===== config.mk =====
export PLATFORM = asap7
export DESIGN_NAME = reg_share_arbiter_flat
export DESIGN_NICKNAME = d
export VERILOG_FILES = /design/src/rtl/reg_share_arbiter_pkg.sv /design/src/rtl/reg_share_arbiter_if.sv /design/src/rtl/reg_share_arbiter_rr_pick.sv /design/src/rtl/reg_share_arbiter.sv /design/src/flat_wrapper.sv
export SDC_FILE = /design/constraint.sdc
export NUM_CORES = 1
export LEC_CHECK = 0
export BUFFER_PORTS_ARGS = -buffer_cell BUFx2_ASAP7_75t_R
export CORE_MARGIN = 1.5
export CORE_UTILIZATION = 50
export CORNER = BC
export DETAILED_ROUTE_END_ITERATION = 16
export PLACE_DENSITY_LB_ADDON = 0.08
export SYNTH_ARGS = -nofsm -noshare
export SYNTH_HDL_FRONTEND = slang
export SYNTH_HIERARCHICAL = 1
export SYNTH_MINIMUM_KEEP_SIZE = 0
export SYNTH_SLANG_ARGS = --single-unit

===== constraint.sdc =====
# times in ps, capacitances in fF
create_clock -name clk -period 245 [get_ports clk]
set_input_delay 0 -clock clk [delete_from_list [all_inputs] [get_ports clk]]
set_output_delay 0 -clock clk [all_outputs]
set_load 1 [all_outputs]

===== src/rtl/reg_share_arbiter_pkg.sv =====
// Shared types and helpers for the shared-register round-robin arbiter.
// Latency: n/a (types/functions only). Backpressure: n/a.
// Contents: FSM state enum, default sizing, one-hot to index conversion.
package reg_share_pkg;

    localparam int DEF_N = 4;
    localparam int DEF_W = 8;

    // LOCKED is only reachable when REG_SHARE_LOCK_EN is defined.
    typedef enum logic [1:0] {
        IDLE   = 2'd0,
        GRANT  = 2'd1,
        LOCKED = 2'd2
    } state_t;

    // Index of the set bit of a one-hot vector (up to 16 requesters).
    function automatic logic [3:0] onehot_to_idx(input logic [15:0] oh);
        logic [3:0] idx;
        idx = '0;
        for (int i = 0; i < 16; i++) begin
            if (oh[i]) idx = idx | 4'(i);
        end
        return idx;
    endfunction

endpackage


===== src/rtl/reg_share_arbiter_if.sv =====
// Bundle of request/data/grant and shared-register outputs of the arbiter.
// Latency: n/a (wiring only). Backpressure: req held until gnt is seen.
// Ports: req, wdata, gnt, q, q_owner, q_upd, busy; lock when REG_SHARE_LOCK_EN.
interface reg_share_arbiter_if #(
    parameter int N  = 4,
    parameter int W  = 8,
    parameter int IW = $clog2(N)
);
    logic [N-1:0]   req;
    logic [N*W-1:0] wdata;
`ifdef REG_SHARE_LOCK_EN
    logic [N-1:0]   lock;
`endif
    logic [N-1:0]   gnt;
    logic [W-1:0]   q;
    logic [IW-1:0]  q_owner;
    logic           q_upd;
    logic           busy;

    modport master (
`ifdef REG_SHARE_LOCK_EN
        output lock,
`endif
        output req, wdata,
        input  gnt, q, q_owner, q_upd, busy
    );

    modport slave (
`ifdef REG_SHARE_LOCK_EN
        input  lock,
`endif
        input  req, wdata,
        output gnt, q, q_owner, q_upd, busy
    );
endinterface


===== src/rtl/reg_share_arbiter_rr_pick.sv =====
// Combinational round-robin picker: first set bit of req_vec scanning from ptr upward, wrapping.
// Latency: 0 cycles (pure combinational). Backpressure: none.
// Ports: req_vec[N], ptr[IW] in; any, winner[N] (one-hot) out.
module rr_pick #(
    parameter int N  = 4,
    parameter int IW = $clog2(N)
) (
    input  logic [N-1:0]  req_vec,
    input  logic [IW-1:0] ptr,
    output logic          any,
    output logic [N-1:0]  winner
);
    logic found;
    int   j;

    always_comb begin
        winner = '0;
        found  = 1'b0;
        j      = 0;
        any    = |req_vec;
        for (int i = 0; i < N; i++) begin
            j = int'(ptr) + i;
            if (j >= N) j = j - N;
            if (!found && req_vec[j]) begin
                winner[j] = 1'b1;
                found     = 1'b1;
            end
        end
    end
endmodule


===== src/rtl/reg_share_arbiter.sv =====
// Round-robin arbiter writing one granted requester's data per cycle into a shared W-bit register.
// Latency: req -> gnt 1 cycle, gnt -> q/q_upd 1 cycle; one grant per cycle with >=2 active requesters.
// Backpressure: requesters hold req+data until gnt; optional REG_SHARE_LOCK_EN adds lock to hold a grant.
// Ports: clk, reset (async active-high), bus (slave modport of reg_share_arbiter_if).
module reg_share_arbiter
    import reg_share_pkg::*;
#(
    parameter int N  = DEF_N,
    parameter int W  = DEF_W,
    parameter int IW = $clog2(N)
) (
    input  logic               clk,
    input  logic               reset,
    reg_share_arbiter_if.slave bus
);
    state_t        state, state_nxt;
    logic [N-1:0]  gnt_r, gnt_nxt;
    logic [N-1:0]  eff_req, pick_win;
    logic          pick_any;
    logic [IW-1:0] ptr, ptr_nxt, pick_ptr, ptr_adv, gnt_idx;
    logic          wr_en;
    logic          lock_cur;
    logic [W-1:0]  q_r;
    logic [IW-1:0] q_owner_r;
    logic          q_upd_r;

    assign gnt_idx = IW'(onehot_to_idx(16'(gnt_r)));
    assign ptr_adv = (int'(gnt_idx) == N - 1) ? '0 : gnt_idx + 1'b1;

`ifdef REG_SHARE_LOCK_EN
    assign lock_cur = bus.lock[gnt_idx];
`else
    assign lock_cur = 1'b0;
`endif

    // While granting, the current grantee still shows req, so it is masked out
    // and the next winner is searched from the pointer just past it.
    always_comb begin
        eff_req  = bus.req;
        pick_ptr = ptr;
        if (state != IDLE) begin
            eff_req  = bus.req & ~gnt_r;
            pick_ptr = ptr_adv;
        end
    end

    rr_pick #(.N(N), .IW(IW)) u_pick (
        .req_vec (eff_req),
        .ptr     (pick_ptr),
        .any     (pick_any),
        .winner  (pick_win)
    );

    always_comb begin
        state_nxt = state;
        gnt_nxt   = gnt_r;
        ptr_nxt   = ptr;
        wr_en     = 1'b0;
        case (state)
            IDLE: begin
                if (pick_any) begin
                    gnt_nxt   = pick_win;
                    state_nxt = GRANT;
                end
            end
`ifdef REG_SHARE_LOCK_EN
            GRANT, LOCKED: begin
`else
            GRANT: begin
`endif
                wr_en = 1'b1;
                if (lock_cur) begin
                    state_nxt = LOCKED;
                end else begin
                    ptr_nxt = ptr_adv;
                    if (pick_any) begin
                        gnt_nxt   = pick_win;
                        state_nxt = GRANT;
                    end else begin
                        gnt_nxt   = '0;
                        state_nxt = IDLE;
                    end
                end
            end
            default: begin
                gnt_nxt   = '0;
                state_nxt = IDLE;
            end
        endcase
    end

    always_ff @(posedge clk or posedge reset) begin
        if (reset) begin
            state     <= IDLE;
            gnt_r     <= '0;
            ptr       <= '0;
            q_r       <= '0;
            q_owner_r <= '0;
            q_upd_r   <= 1'b0;
        end else begin
            state   <= state_nxt;
            gnt_r   <= gnt_nxt;
            ptr     <= ptr_nxt;
            q_upd_r <= wr_en;
            if (wr_en) begin
                q_r       <= bus.wdata[int'(gnt_idx) * W +: W];
                q_owner_r <= gnt_idx;
            end
        end
    end

    assign bus.gnt     = gnt_r;
    assign bus.q       = q_r;
    assign bus.q_owner = q_owner_r;
    assign bus.q_upd   = q_upd_r;
    assign bus.busy    = (state != IDLE);
endmodule


===== src/flat_wrapper.sv =====
// flat-port wrapper written by rule: the top's interface ports become plain ports
module reg_share_arbiter_flat import reg_share_pkg::*;
#(
    parameter int N  = DEF_N,
    parameter int W  = DEF_W,
    parameter int IW = $clog2(N)
)
  (clk, reset, bus_req, bus_wdata, bus_gnt, bus_q, bus_q_owner, bus_q_upd, bus_busy);
  reg_share_arbiter_if #(.N(N), .W(W), .IW(IW)) bus_i ();
  input  logic clk;
  input  logic reset;
  input wire logic [$bits(bus_i.req)-1:0] bus_req;
  input wire logic [$bits(bus_i.wdata)-1:0] bus_wdata;
  output wire logic [$bits(bus_i.gnt)-1:0] bus_gnt;
  output wire logic [$bits(bus_i.q)-1:0] bus_q;
  output wire logic [$bits(bus_i.q_owner)-1:0] bus_q_owner;
  output wire logic [$bits(bus_i.q_upd)-1:0] bus_q_upd;
  output wire logic [$bits(bus_i.busy)-1:0] bus_busy;
  assign bus_i.req = bus_req;
  assign bus_i.wdata = bus_wdata;
  assign bus_gnt = bus_i.gnt;
  assign bus_q = bus_i.q;
  assign bus_q_owner = bus_i.q_owner;
  assign bus_q_upd = bus_i.q_upd;
  assign bus_busy = bus_i.busy;
  reg_share_arbiter #(.N(N), .W(W), .IW(IW)) u_core (.clk(clk), .reset(reset), .bus(bus_i));
endmodule

# Yosys cells after proc, flatten, opt, wreduce, memory -nomap -nowiden
# Index checks and enable logic that the tools add are counted.
# W data, S select, Z words.
# classes
addsub,8
multipliers,0
n_div,0
magnitude_cmp,12
n_eq_ne,3
shift,1
mux,44
n_bitwise,5
n_reduce_logical,13
# op_table
cell,n
$ge A32 B1 Y1 const B,4
$lt A32 B4 Y1 const B,4
$mux W32,4
$shiftx A32 B6 Y8,1
$mux W4,7
$mux W1,18
$or A4 B4 Y4,3
$sub A3 B3 Y4 const B,3
$mux W2,5
$ge A3 B3 Y1 const B,3
$bmux W1 S2,4
$demux W1 S2,4
$pmux W4 S2,1
$logic_and A1 B1 Y1,7
$add A2 B2 Y3 const B,2
$and A4 B4 Y4,1
$eq A2 B1 Y1 const B,2
$not A4 Y4,1
$pmux W2 S2,1
$reduce_or A4 Y1,1
$sub A2 B3 Y4 const B,1
$add A2 B1 Y3 const B,1
$ge A2 B3 Y1 const B,1
$logic_not A1 Y1,3
4 further kinds,4
# word_totals
ff_bits,19
latchBits,0
mem_bits_rw,0
romBits,0
in_bits,38
out_inout_bits,16
wordCells,92
n_memories,0

# Logic depth before layout (Yosys ltp)
# Gate-level depths: netlist of run 1.
# logic_depth
word_depth,23
mapped_depth,10
mapped_depth_nobuf,7

# Modules after synthesis
# The synthesis of run 1 kept the hierarchy.
# by_module_without_submodules
module,instances,cells_per_inst,area_each_um2,seq_area_each_um2
reg_share_arbiter,1,114,15.455,6.823
rr_pick,1,21,2.756,0.000

# Worst setup path after synthesis of run 1
# No wires, ideal clock.
# synth_timing
path_kind,register to register
start,"register u_core.gnt_r[1], in the netlist u_core/bus.gnt[1]"
end,"register u_core.gnt_r[2], in the netlist u_core/bus.gnt[2]"
setup_time_ps,14.7
arrival_time_ps,192.3
required_time_ps,230.3
setup_slack_ps,37.9
stages_incl_launch_ff,11
n_path_buf,3
synth_period_minus_slack_ps,207.1
cell_sequence,DFFASRHQNx1 -> BUFx6f -> BUFx12f -> XNOR2x2 -> OR3x1 -> OAI21x1 -> BUFx12f -> INVx8 -> OAI22x1 -> OA211x2 -> AO21x1
# synth_via
elab_chain_cells,23
elab_cells_between_ends,78
cone_classes,8 x add/sub; 12 x order compare; 2 x eq/ne; 40 x mux; 5 x bitwise; 11 x reduce/logical
# synth_rtl
element,line_no,text
from (decl),reg_share_arbiter.sv:17,"logic [N-1:0] gnt_r, gnt_nxt;"
from (signal assigned),reg_share_arbiter.sv:102,gnt_r <= gnt_nxt;
$mux W1 *,reg_share_arbiter_pkg.sv:21,if (oh[i]) idx = idx | 4'(i);
$mux W2 * (2 in a row),reg_share_arbiter_pkg.sv:21,
$add A2 B1 Y2 or $eq A2 B1 Y1 (tied branches),reg_share_arbiter.sv:28,assign ptr_adv = (int'(gnt_idx) == N - 1) ? '0 : gnt_idx + 1'b1;
$mux W2 *,reg_share_arbiter.sv:28,
$mux W2 *,reg_share_arbiter.sv:41,if (state != IDLE) begin
via u_core.pick_ptr[1],reg_share_arbiter.sv:20,"logic [IW-1:0] ptr, ptr_nxt, pick_ptr, ptr_adv, gnt_idx;"
"parallel branches: the longest is 14 deep, another holds $ge A32 B1 Y1",--,
$mux W4 *,reg_share_arbiter_rr_pick.sv:24,if (!found && req_vec[j]) begin
via u_core.pick_win[2],reg_share_arbiter.sv:18,"logic [N-1:0] eff_req, pick_win;"
$mux W4 (on tied branches),"reg_share_arbiter.sv:76, reg_share_arbiter.sv:61",
$pmux W4 S2 *,reg_share_arbiter.sv:59,case (state)
# Mark *: on every way through the listed nets, which the timed path passes. The select of a mux whose other input is x is not followed.
# A chain may end at the register's enable or synchronous reset.

# Final worst setup path of run 1
# layout_timing
start,register u_core.state[0]
end,"register u_core.gnt_r[3], in the netlist u_core/bus.gnt[3]"
# layout_via
elab_cells_between_ends,73
cone_classes,7 x add/sub; 12 x order compare; 2 x eq/ne; 36 x mux; 3 x bitwise; 13 x reduce/logical
# layout_lines
element,line_no,text
from (decl),reg_share_arbiter.sv:16,"state_t state, state_nxt;"
from (signal assigned),reg_share_arbiter.sv:101,state <= state_nxt;
$reduce_bool A2 Y1 *,reg_share_arbiter.sv:41,
$mux W4 *,reg_share_arbiter.sv:41,
via u_core.eff_req[0],reg_share_arbiter.sv:18,
$reduce_or A4 Y1 *,reg_share_arbiter_rr_pick.sv:20,any = |req_vec;
via u_core.pick_any,reg_share_arbiter.sv:19,logic pick_any;
$mux W4,reg_share_arbiter.sv:76,if (pick_any) begin
$pmux W4 S2,reg_share_arbiter.sv:59,
# The timed path passes the listed nets; every way through them passes the cells marked *. The select of a mux whose other input is x is not followed.

==> impl_metrics.csv, run 1 <==
group,metric,value,unit
status,status,"finished with violations",
status,violations,"hold timing",
cts,cts_sinks,18,
synthesis,netlist.area_leader.share,0.375,
setup_path,r2r-end,"u_core/bus.gnt[3]$_DFFE_PP0P_",
synthesis,avgSynthCellArea,0.135,µm²
finish,final_nets,253,
route,dr_wl_m3,204,µm
synthesis,ys_warn_count,34,
cts,clk_latency,34,ps
finish,num_antenna_cells,0,
placement,hpwl,358,µm
finish,drive_gt1_frac,0.486,
floorplanning,fp.coreArea,34.0,µm²
floorplanning,rows,21,
sta,timing.fmax,4.57,GHz
power_and_ir_drop,cellLeakagePower,12.1,nW
setup_path,r2r-start,"u_core/state[0]$_DFFE_PP0P_",
route,avgRoutedWirePerCell,1.75,µm
flow_run,cap_violations,0,
floorplanning,start_util,0.536,
power_and_ir_drop,power_density,37100,nW/µm²
sta,period_minus_slack,219,ps
synthesis,syn_area,18.2,µm²
setup_path,r2r_slack,26,ps
route,ant_nets,0,
sta,rsz0062_at_grt,"no",
global_route,grtUsageTotal,0.0687,
floorplanning,pin_count,54,
setup_path,reg2reg_depth,5,
finish,stdcell_area,24.2,µm²
global_route,grt_pass1_wl,702,µm
setup_path,crit_arrival,241,ps
global_route,gr-total-overflow,0,
cts,clockRootBuffer,"BUFx2",
sta,min_period_over_period,0.894,
sta,slew_headroom,0.642,
cts,cts-htree-levels,1,
sta,hold_viol,2,
route,vias_per_cell,6.25,
setup_path,crit_fanout,14,
route,drt-m2-wl,159,µm
global_route,grt_max_degree,19,
power_and_ir_drop,seqPwrFrac,0.252,
route,drt_iter0_markers,51,
synthesis,synth.ff_latch_count,18,
sta,setup_tns,0,ps
global_route,grt_pass1_vias,1542,
route,drt-total-wl,449,µm
power_and_ir_drop,swShare,0.401,
cts,cts_tree,"done",
cts,clkTransAtPathRegs,24,ps
route,wl_m4,53,µm
setup_path,worstSetupStartpointType,"flip-flop",
synthesis,yosysSeqAreaShare,0.375,
synthesis,synth.distinct_cells,26,
placement,post_dp_cell_area,23.1,µm²
setup_path,worst-setup-path-type,"reg -> reg",
sta,setup_viol,0,
synthesis,ys_top_cells_by_area,"DFFASRHQNx1 37%, AO21x1 8.6%, OA211x2 7.7%",
placement,numPortBuffers,53,
floorplanning,die_w,9.03,µm
power_and_ir_drop,combPwrFrac,0.669,
setup_path,worstPathRequired,267,ps
route,vias,1599,
sta,final-max-slew-violation-count,0,
placement,globalplace.congestion,0.556,
route,drt_first_pass_iters,2,
power_and_ir_drop,vdd_ir_drop_max,8070,µV
power_and_ir_drop,p_int,0.537,mW
finish,syn_to_final_growth,32.7,%
floorplanning,die_y,9.03,µm
synthesis,synth_cells,135,
sta,hold_ws,-0.658,ps
setup_path,critPathCaptureType,"flip-flop",
power_and_ir_drop,p_sw,0.360,mW
cts,max-clock-path-buffers,2,
sta,worstMarginPinSlew,115,ps
floorplanning,dieArea,81.6,µm²
power_and_ir_drop,clkPwrFrac,0.080,
cts,numCtsBuffers,3,
synthesis,synth_top_area_cell,"DFFASRHQNx1",
sta,clock_skew,2.40,ps
min_path,min_path_type,"in -> async",
route,drc,0,
-- through the flow --
stage          power (mW)  utilization  hold WS [ps]  std cells  setup WS [ps]
2_1_floorplan       0.756            -          9.98        152           37.9
3_3_place_gp        0.806        0.680          26.5        243           37.5
3_5_place_dp        0.814        0.680          27.1        243           33.4
4_1_cts             0.899        0.711          1.17        256           28.2
5_1_grt             0.931        0.711          1.17        256           22.5
6_report            0.897        0.711        -0.658        256           26.1
-- power groups by stage --
stage / clock [mW] / sequential, mW / combinational [mW]
CTS: 0.0707 / 0.226 / 0.602
detailed placement: 0 / 0.230 / 0.584
finish: 0.0714 / 0.226 / 0.600
floorplan: 0 / 0.215 / 0.541
global placement: 0 / 0.229 / 0.577
global route: 0.0743 / 0.229 / 0.628
-- registers in the layout (all words and copies together) (netlist names) --
register            flops
u_core/bus.gnt          4
u_core/state            1
u_core/ptr              2
u_core/bus.q_owner      2
u_core/bus.q_upd        1
u_core/bus.q            8
-- critical path: stages (launching register included) --
cell and delay (ps):
DFFASRHQNx1 75, OA21x2 36, OR4x1 40, INVx1 19
AND3x1 20, AO21x1 13
-- placed cells by master (no fill, tap or decap), types with 4 or more instances in the layout --
cell type / Yosys / routed
OA211x2: 12 / 12
INVx1: 17 / 17
AO22x1: 8 / 8
AO21x1: 18 / 18
BUFx2: 4 / 65
BUFx3: 1 / 7
OR3x1: 5 / 5
OR2x2: 4 / 4
AND3x1: 9 / 9
OAI21x1: 5 / 5
OA21x2: 8 / 8
DFFASRHQNx1: 18 / 18
TIEHIx1: 1 / 18
AOI21x1: 6 / 6
-- routing by layer --
layer  share of wire  up-vias  global-route usage
M1                 -      608                   -
M2              0.35      826               0.151
M3              0.45      132               0.134
M4              0.12       33              0.0222
M5             0.069        0              0.0290
M6                 0        0                   0
M7                 0        -                   0
-- cells in the mapped netlist (all sizes together) --
cell type and n:
OA21 8, OR3 5, TIEHI 1, AO21 18, NOR2 1, OR2 4, AOI21 6, OAI22 2
OAI21 5, OA211 12, OR4 1, DFFASRHQN 18, BUF 11, AND2 2, AND3 9, NAND2 2
INV 21, XNOR2 1, AO22 8
-- logic make-up after synthesis --
logic type / Yosys count / share of synthesized area
buffers and inverters: 32 / 0.146
other: 1 / 0.00240
DFF: 18 / 0.375
and+or+nand+nor: 24 / 0.116
AOI/OAI and AO/OA: 59 / 0.352
xor gates and xnor gates: 1 / 0.00881
-- how the worst max path moves through the flow --
stage / slack, ps / cells past startpoint / to / from
5_1_grt: 22 / 5 / u_core/bus.gnt[3]$_DFFE_PP0P_ / u_core/state[0]$_DFFE_PP0P_
3_5_place_dp: 33 / 5 / u_core/bus.gnt[3]$_DFFE_PP0P_ / u_core/state[0]$_DFFE_PP0P_
4_1_cts: 28 / 5 / u_core/bus.gnt[3]$_DFFE_PP0P_ / u_core/state[0]$_DFFE_PP0P_
2_1_floorplan: 38 / 10 / u_core/bus.gnt[2]$_DFFE_PP0P_ / u_core/bus.gnt[1]$_DFFE_PP0P_
3_3_place_gp: 38 / 5 / u_core/bus.gnt[2]$_DFFE_PP0P_ / u_core/state[0]$_DFFE_PP0P_
6_report: 26 / 5 / u_core/bus.gnt[3]$_DFFE_PP0P_ / u_core/state[0]$_DFFE_PP0P_
-- layout make-up --
class | instances | area, µm²
sequential | 18 | 6.82
multi-input combinational | 84 | 8.69
fill | 184 | 9.83
inverter | 21 | 1.11
timing repair buffer | 69 | 5.13
clock buffer | 4 | 0.394
tap | 42 | 1.22
tie | 18 | 0.787
-- timing repair --
| action | CTS | global route |
|---|---|---|
| resized for setup | 0 | 0 |
| hold buffers | 9 | 0 |
| endpoints found under the hold margin | 22 | 0 |
| setup buffers | 0 | 0 |
No activity file was read; power rests on OpenSTA's default activity.
==> run 2: changes to the inputs <==
--- a/config.mk
+++ b/config.mk
@@ -6,8 +6,10 @@
 export NUM_CORES = 1
 export LEC_CHECK = 0
 export BUFFER_PORTS_ARGS = -buffer_cell BUFx2_ASAP7_75t_R
+export CELL_PAD_IN_SITES_DETAIL_PLACEMENT = 0
+export CELL_PAD_IN_SITES_GLOBAL_PLACEMENT = 2
 export CORE_MARGIN = 1.5
-export CORE_UTILIZATION = 50
+export CORE_UTILIZATION = 31
 export CORNER = BC
 export DETAILED_ROUTE_END_ITERATION = 16
 export PLACE_DENSITY_LB_ADDON = 0.08
==> run 2 against run 1 <==
The run still ends with hold timing unresolved. Critical endpoint is now u_core/bus.gnt[2]$_DFFE_PP0P_. Highest routed layer unchanged. Clock-buffer cell count unchanged. Worst setup slack better by 11 ps. Via count decreased by 3.0%. Cell area up 1.7%. Global-route usage down 1.7 points. Critical path type unchanged. Sequential cell count did not move. First-iteration DRC count fell by 41%. Clock power about the same. Combinational power about the same. Die area rose by 39%. Largest cell class unchanged.
==> impl_metrics.csv, run 2 (synthesis results as in run 1) <==
group,metric,value,unit
setup_path,crit_path_top_delay_cell,"DFFASRHQNx1",
sta,worstMarginPinSlew,112,ps
sta,setup_tns,0,ps
sta,slew_headroom,0.649,
finish,fin_util,0.443,
placement,post_dp_cell_area,23.4,µm²
route,vias_per_cell,5.77,
cts,clockRootBuffer,"BUFx2",
cts,max-clock-path-buffers,2,
placement,hpwl,379,µm
placement,dpl_worst_slack,38.3,ps
finish,stdcell_area,24.6,µm²
setup_path,cp_cell_sequence,"NAND2x1 -> NOR2x1 -> AO21x1 -> INVx2 -> AOI21x1 -> OA211x2 -> AO21x1",
finish,multiInputGateArea,8.69,µm²
status,violations,"hold timing",
global_route,gr-total-overflow,0,
setup_path,cp-startpoint,"u_core/bus.gnt[3]$_DFFE_PP0P_",
sta,setup_slack,36.9,ps
setup_path,crit_fanout,9,
finish,final_cell_mix,"67 x BUFx2, 18 x AO21x1, 18 x DFFASRHQNx1, 18 x TIEHIx1, 17 x INVx1",
cts,cts_sinks,18,
sta,rsz0062_at_grt,"no",
setup_path,worst-setup-path-type,"reg -> reg",
global_route,grt_max_degree,23,
floorplanning,rows,27,
route,drt_iter0_markers,30,
sta,timing.fmax,4.81,GHz
finish,largest_reg_flops,8,
setup_path,worstPathRequired,279,ps
finish,syn_to_final_growth,34.9,%
setup_path,crit_arrival,242,ps
setup_path,critPathCaptureType,"flip-flop",
power_and_ir_drop,vdd_ir_drop_max,4200,µV
route,avgRoutedWirePerCell,1.76,µm
power_and_ir_drop,cellLeakagePower,12.1,nW
flow_run,cap_violations,0,
status,status,"finished with violations",
setup_path,path_buf_inv,1,
finish,num_antenna_cells,0,
sta,min_period_over_period,0.849,
finish,drive_gt1_frac,0.488,
floorplanning,dieArea,114,µm²
route,drc,0,
setup_path,cpLargestDelayFamily,"compound AO/OA/AOI/OAI gates",
cts,clkTransAtPathRegs,24,ps
finish,fill_cells,312,
sta,period_minus_slack,208,ps
cts,clk_latency,34,ps
cts,cts-resized-gates,0,
floorplanning,pin_count,54,
min_path,min_path_type,"in -> async",
sta,setup_viol,0,
global_route,grtUsageTotal,0.0522,
finish,final_common_cell,"BUFx2",
placement,globalplace.congestion,0.547,
cts,cts-htree-levels,1,
floorplanning,start_util,0.328,
placement,numPortBuffers,53,
cts,numCtsBuffers,3,
cts,postCtsSetupRepairBufs,0,
floorplanning,die_w,10.7,µm
setup_path,worstSetupStartpointType,"flip-flop",
global_route,grt_pass1_wl,739,µm
sta,hold_viol,5,
route,drt_first_pass_iters,4,
floorplanning,die_y,10.7,µm
cts,cts_hold_buffers,11,
floorplanning,fp.coreArea,55.5,µm²
route,vias,1551,
sta,clock_skew,2.42,ps
route,ant_nets,0,
setup_path,critPathMaxStageDelay,67,ps
setup_path,cpMostUsedCell,"AO21x1",
sta,hold_ws,-0.969,ps
power_and_ir_drop,power_density,36500,nW/µm²
global_route,grt_pass1_vias,1546,
route,drt-total-wl,473,µm
sta,final-max-slew-violation-count,0,
finish,final_nets,254,
finish,regArea,6.82,µm²
cts,cts_tree,"done",
setup_path,r2r-start,"u_core/bus.gnt[3]$_DFFE_PP0P_",
## run 2: layout make-up
class,instances,share of cell area
multi-input cells,84,0.354
flip-flops and latches,18,0.278
tie cells,18,0.0320
clock buffers,4,0.0160
inverters,21,0.0451
repair buffers,70,0.211
well taps,54,0.0641
## run 2: stage by stage
| stage | std cells | power (mW) |
|---|---|---|
| 2_1_floorplan | 152 | 0.756 |
| 3_3_place_gp | 254 | 0.817 |
| 3_5_place_dp | 254 | 0.817 |
| 4_1_cts | 269 | 0.905 |
| 5_1_grt | 269 | 0.938 |
| 6_report | 269 | 0.896 |
## run 2: worst register-to-register path, stage delays in order (launching register included)
cell         delay (ps)
DFFASRHQNx1          67
NAND2x1              22
NOR2x1               14
AO21x1               38
INVx2                17
AOI21x1              10
OA211x2              24
AO21x1               15
## run 2: metal layers
metal  track usage  routed length [µm]  part of all wire  up-vias
M3          0.0947                 196              0.41       97
M4          0.0215                  47             0.099       31
M6               0                   0                 0        0
M5          0.0278                  42             0.089        0
M2           0.113                 187              0.40      813
M7               0                   0                 0        -
M1               -                   -                 -      610
## run 2: power by group
group / internal [mW] / switching, mW
logic: 0.314 / 0.289
registers: 0.187 / 0.0351
clock network: 0.0350 / 0.0366
total: 0.536 / 0.361
## run 2: worst paths after layout
check / slack [ps] / depth (start not counted) / end
min: -1 / 3 / u_core/bus.q[1]$_DFFE_PP0P_
min in group clk: 2 / 4 / u_core/bus.q[6]$_DFFE_PP0P_
min reg2reg: 39 / 1 / u_core/bus.q_owner[0]$_DFFE_PP0P_
max in group asynchronous: 224 / 3 / u_core/bus.q[6]$_DFFE_PP0P_
max: 37 / 7 / u_core/bus.gnt[2]$_DFFE_PP0P_
max reg2reg: 37 / 7 / u_core/bus.gnt[2]$_DFFE_PP0P_
==> run 3: changes to the inputs <==
==> constraint.sdc (replaced) <==
# times in ps, capacitances in fF
create_clock -name clk -period 210 [get_ports clk]
set_input_delay 0 -clock clk [delete_from_list [all_inputs] [get_ports clk]]
set_output_delay 0 -clock clk [all_outputs]
set_load 1 [all_outputs]
==> run 3 against run 2 <==
The run still ends with hold timing unresolved. Worst setup slack got worse by 25 ps. Power increased by 20%. Critical path depth unchanged. Non-clock buffer count increased by 8. First-iteration DRC count increased to 3.1 times the previous value. Cell area increased by 2.9%. Clock skew increased by 0.33 ps. Core utilization increased by 1.3 points. Sequential power increased by 14%. Critical path type unchanged. Largest cell class unchanged. Largest power group unchanged.
==> impl_metrics.csv, run 3 (synthesis results as in run 1) <==
group,metric,value,unit
status,status,"finished with violations",
status,violations,"hold timing",
floorplanning,pin_count,54,
sta,final-max-slew-violation-count,0,
placement,dpl_worst_slack,14.4,ps
setup_path,r2r-start,"u_core/bus.gnt[1]$_DFFE_PP0P_",
cts,cts_tree,"done",
setup_path,r2r-end,"u_core/bus.gnt[0]$_DFFE_PP0P_",
placement,hpwl,388,µm
global_route,grt_max_degree,19,
power_and_ir_drop,p_int,0.647,mW
floorplanning,fp.coreArea,55.5,µm²
setup_path,crit_fanout,7,
cts,max-clock-path-buffers,2,
global_route,grt_pass1_wl,751,µm
min_path,min_path_type,"in -> async",
route,drt_first_pass_iters,2,
setup_path,critPathCaptureType,"flip-flop",
route,drc,0,
cts,cts-resized-gates,0,
sta,period_minus_slack,199,ps
cts,numCtsBuffers,3,
finish,final_nets,262,
sta,setup_slack,11.4,ps
setup_path,crit_arrival,223,ps
setup_path,worstSetupStartpointType,"flip-flop",
sta,timing.fmax,5.04,GHz
finish,syn_to_final_growth,38.8,%
finish,largest_reg_flops,8,
setup_path,cpLargestDelayFamily,"compound AO/OA/AOI/OAI gates",
cts,clkTransAtPathRegs,25,ps
cts,postCtsSetupRepairBufs,0,
finish,drive_gt1_frac,0.507,
floorplanning,die_y,10.7,µm
finish,num_antenna_cells,0,
global_route,grtUsageTotal,0.0526,
power_and_ir_drop,p_sw,0.429,mW
route,avgRoutedWirePerCell,1.75,µm
sta,hold_viol,3,
setup_path,reg2reg_depth,7,
route,drt-total-wl,484,µm
sta,clock_skew,2.75,ps
setup_path,r2r_slack,11,ps
route,vias_per_cell,5.75,
sta,hold_ws,-0.624,ps
setup_path,path_buf_inv,1,
flow_run,cap_violations,0,
sta,min_period_over_period,0.946,
route,vias,1592,
setup_path,worst-setup-path-type,"reg -> reg",
cts,cts_sinks,18,
route,ant_nets,0,
global_route,gr-total-overflow,0,
placement,numPortBuffers,53,
setup_path,critPathMaxStageDelay,54,ps
finish,final_cell_mix,"66 x BUFx2, 18 x AO21x1, 18 x DFFASRHQNx1, 18 x TIEHIx1, 17 x INVx1",
floorplanning,dieArea,114,µm²
sta,setup_viol,0,
floorplanning,rows,27,
placement,globalplace.congestion,0.528,
setup_path,worstPathRequired,234,ps
power_and_ir_drop,swShare,0.398,
cts,cts-htree-levels,1,
power_and_ir_drop,power_density,42600,nW/µm²
finish,fill_cells,355,
sta,slew_headroom,0.646,
sta,rsz0062_at_grt,"no",
route,drt_iter0_markers,94,
sta,worstMarginPinSlew,113,ps
cts,clk_latency,34,ps
floorplanning,die_w,10.7,µm
finish,final_common_cell,"BUFx2",
power_and_ir_drop,clkPwrFrac,0.078,
power_and_ir_drop,vdd_ir_drop_max,6420,µV
cts,clockRootBuffer,"BUFx2",
floorplanning,start_util,0.328,
setup_path,cp_cell_sequence,"XNOR2x2 -> OR3x1 -> OAI21x1 -> INVx8 -> AOI21x1 -> OA211x2 -> AO21x1",
sta,setup_tns,0,ps
power_and_ir_drop,combPwrFrac,0.688,
setup_path,crit_path_top_delay_cell,"DFFASRHQNx1",
power_and_ir_drop,cellLeakagePower,12.8,nW
finish,fin_util,0.455,
power_and_ir_drop,seqPwrFrac,0.234,
global_route,grt_pass1_vias,1536,
[run 3: changes by cell type in the layout (fill, tap and decap cells not counted), sizes merged]
cell / delta
BUF: +8
[run 3: stage by stage]
step | instance area [µm²] | power [mW] | instances
after global placement | 24.2 | 0.980 | 263
after detailed placement | 24.2 | 0.982 | 263
after CTS | 25.3 | 1.08 | 277
after floorplan | 19.0 | 0.882 | 152
after global routing | 25.3 | 1.12 | 277
final | 25.3 | 1.08 | 277
[run 3: worst min-delay path, stage by stage]
cell,delay [ps]
BUFx2,10
BUFx2,12
INVx1,42
[run 3: worst max path at each step]
stage / from / endpoint / slack [ps] / cells past startpoint
after floorplan: u_core/bus.gnt[1]$_DFFE_PP0P_ / u_core/bus.gnt[2]$_DFFE_PP0P_ / 3 / 10
after global placement: u_core/bus.gnt[3]$_DFFE_PP0P_ / u_core/bus.gnt[2]$_DFFE_PP0P_ / 14 / 7
after detailed placement: u_core/state[0]$_DFFE_PP0P_ / u_core/bus.gnt[2]$_DFFE_PP0P_ / 14 / 6
after CTS: u_core/bus.gnt[1]$_DFFE_PP0P_ / u_core/bus.gnt[0]$_DFFE_PP0P_ / 12 / 7
after global routing: u_core/bus.gnt[3]$_DFFE_PP0P_ / u_core/bus.gnt[2]$_DFFE_PP0P_ / 5 / 7
final: u_core/bus.gnt[1]$_DFFE_PP0P_ / u_core/bus.gnt[0]$_DFFE_PP0P_ / 11 / 7
[run 3: what timing repair did]
item | in CTS | in global routing
hold buffers | 10 | 0
endpoints found under the hold margin | 22 | 0
setup endpoints to repair | 0 | 0
[run 3: metal layers]
metal | wire length, µm | global-route usage
M6 | 0 | 0
M3 | 203 | 0.0930
M7 | 0 | 0
M4 | 52 | 0.0197
M2 | 192 | 0.122
M5 | 36 | 0.0237
[run 3: cell type report]
type / instances / area, µm² / share of cell area
clock buffers: 4 / 0.394 / 0.0156
inverters: 21 / 1.11 / 0.0438
multi-input cells: 84 / 8.69 / 0.344
flip-flops and latches: 18 / 6.82 / 0.270
well taps: 54 / 1.57 / 0.0623
tie cells: 18 / 0.787 / 0.0311
repair buffers: 78 / 5.90 / 0.234
[run 3: power by group through the flow]
stage	sequential [mW]	combinational, mW	clock (mW)
global placement	0.258	0.722	0
floorplan	0.251	0.631	0
finish	0.252	0.740	0.0837
CTS	0.253	0.746	0.0844
detailed placement	0.258	0.724	0
global route	0.256	0.779	0.0884
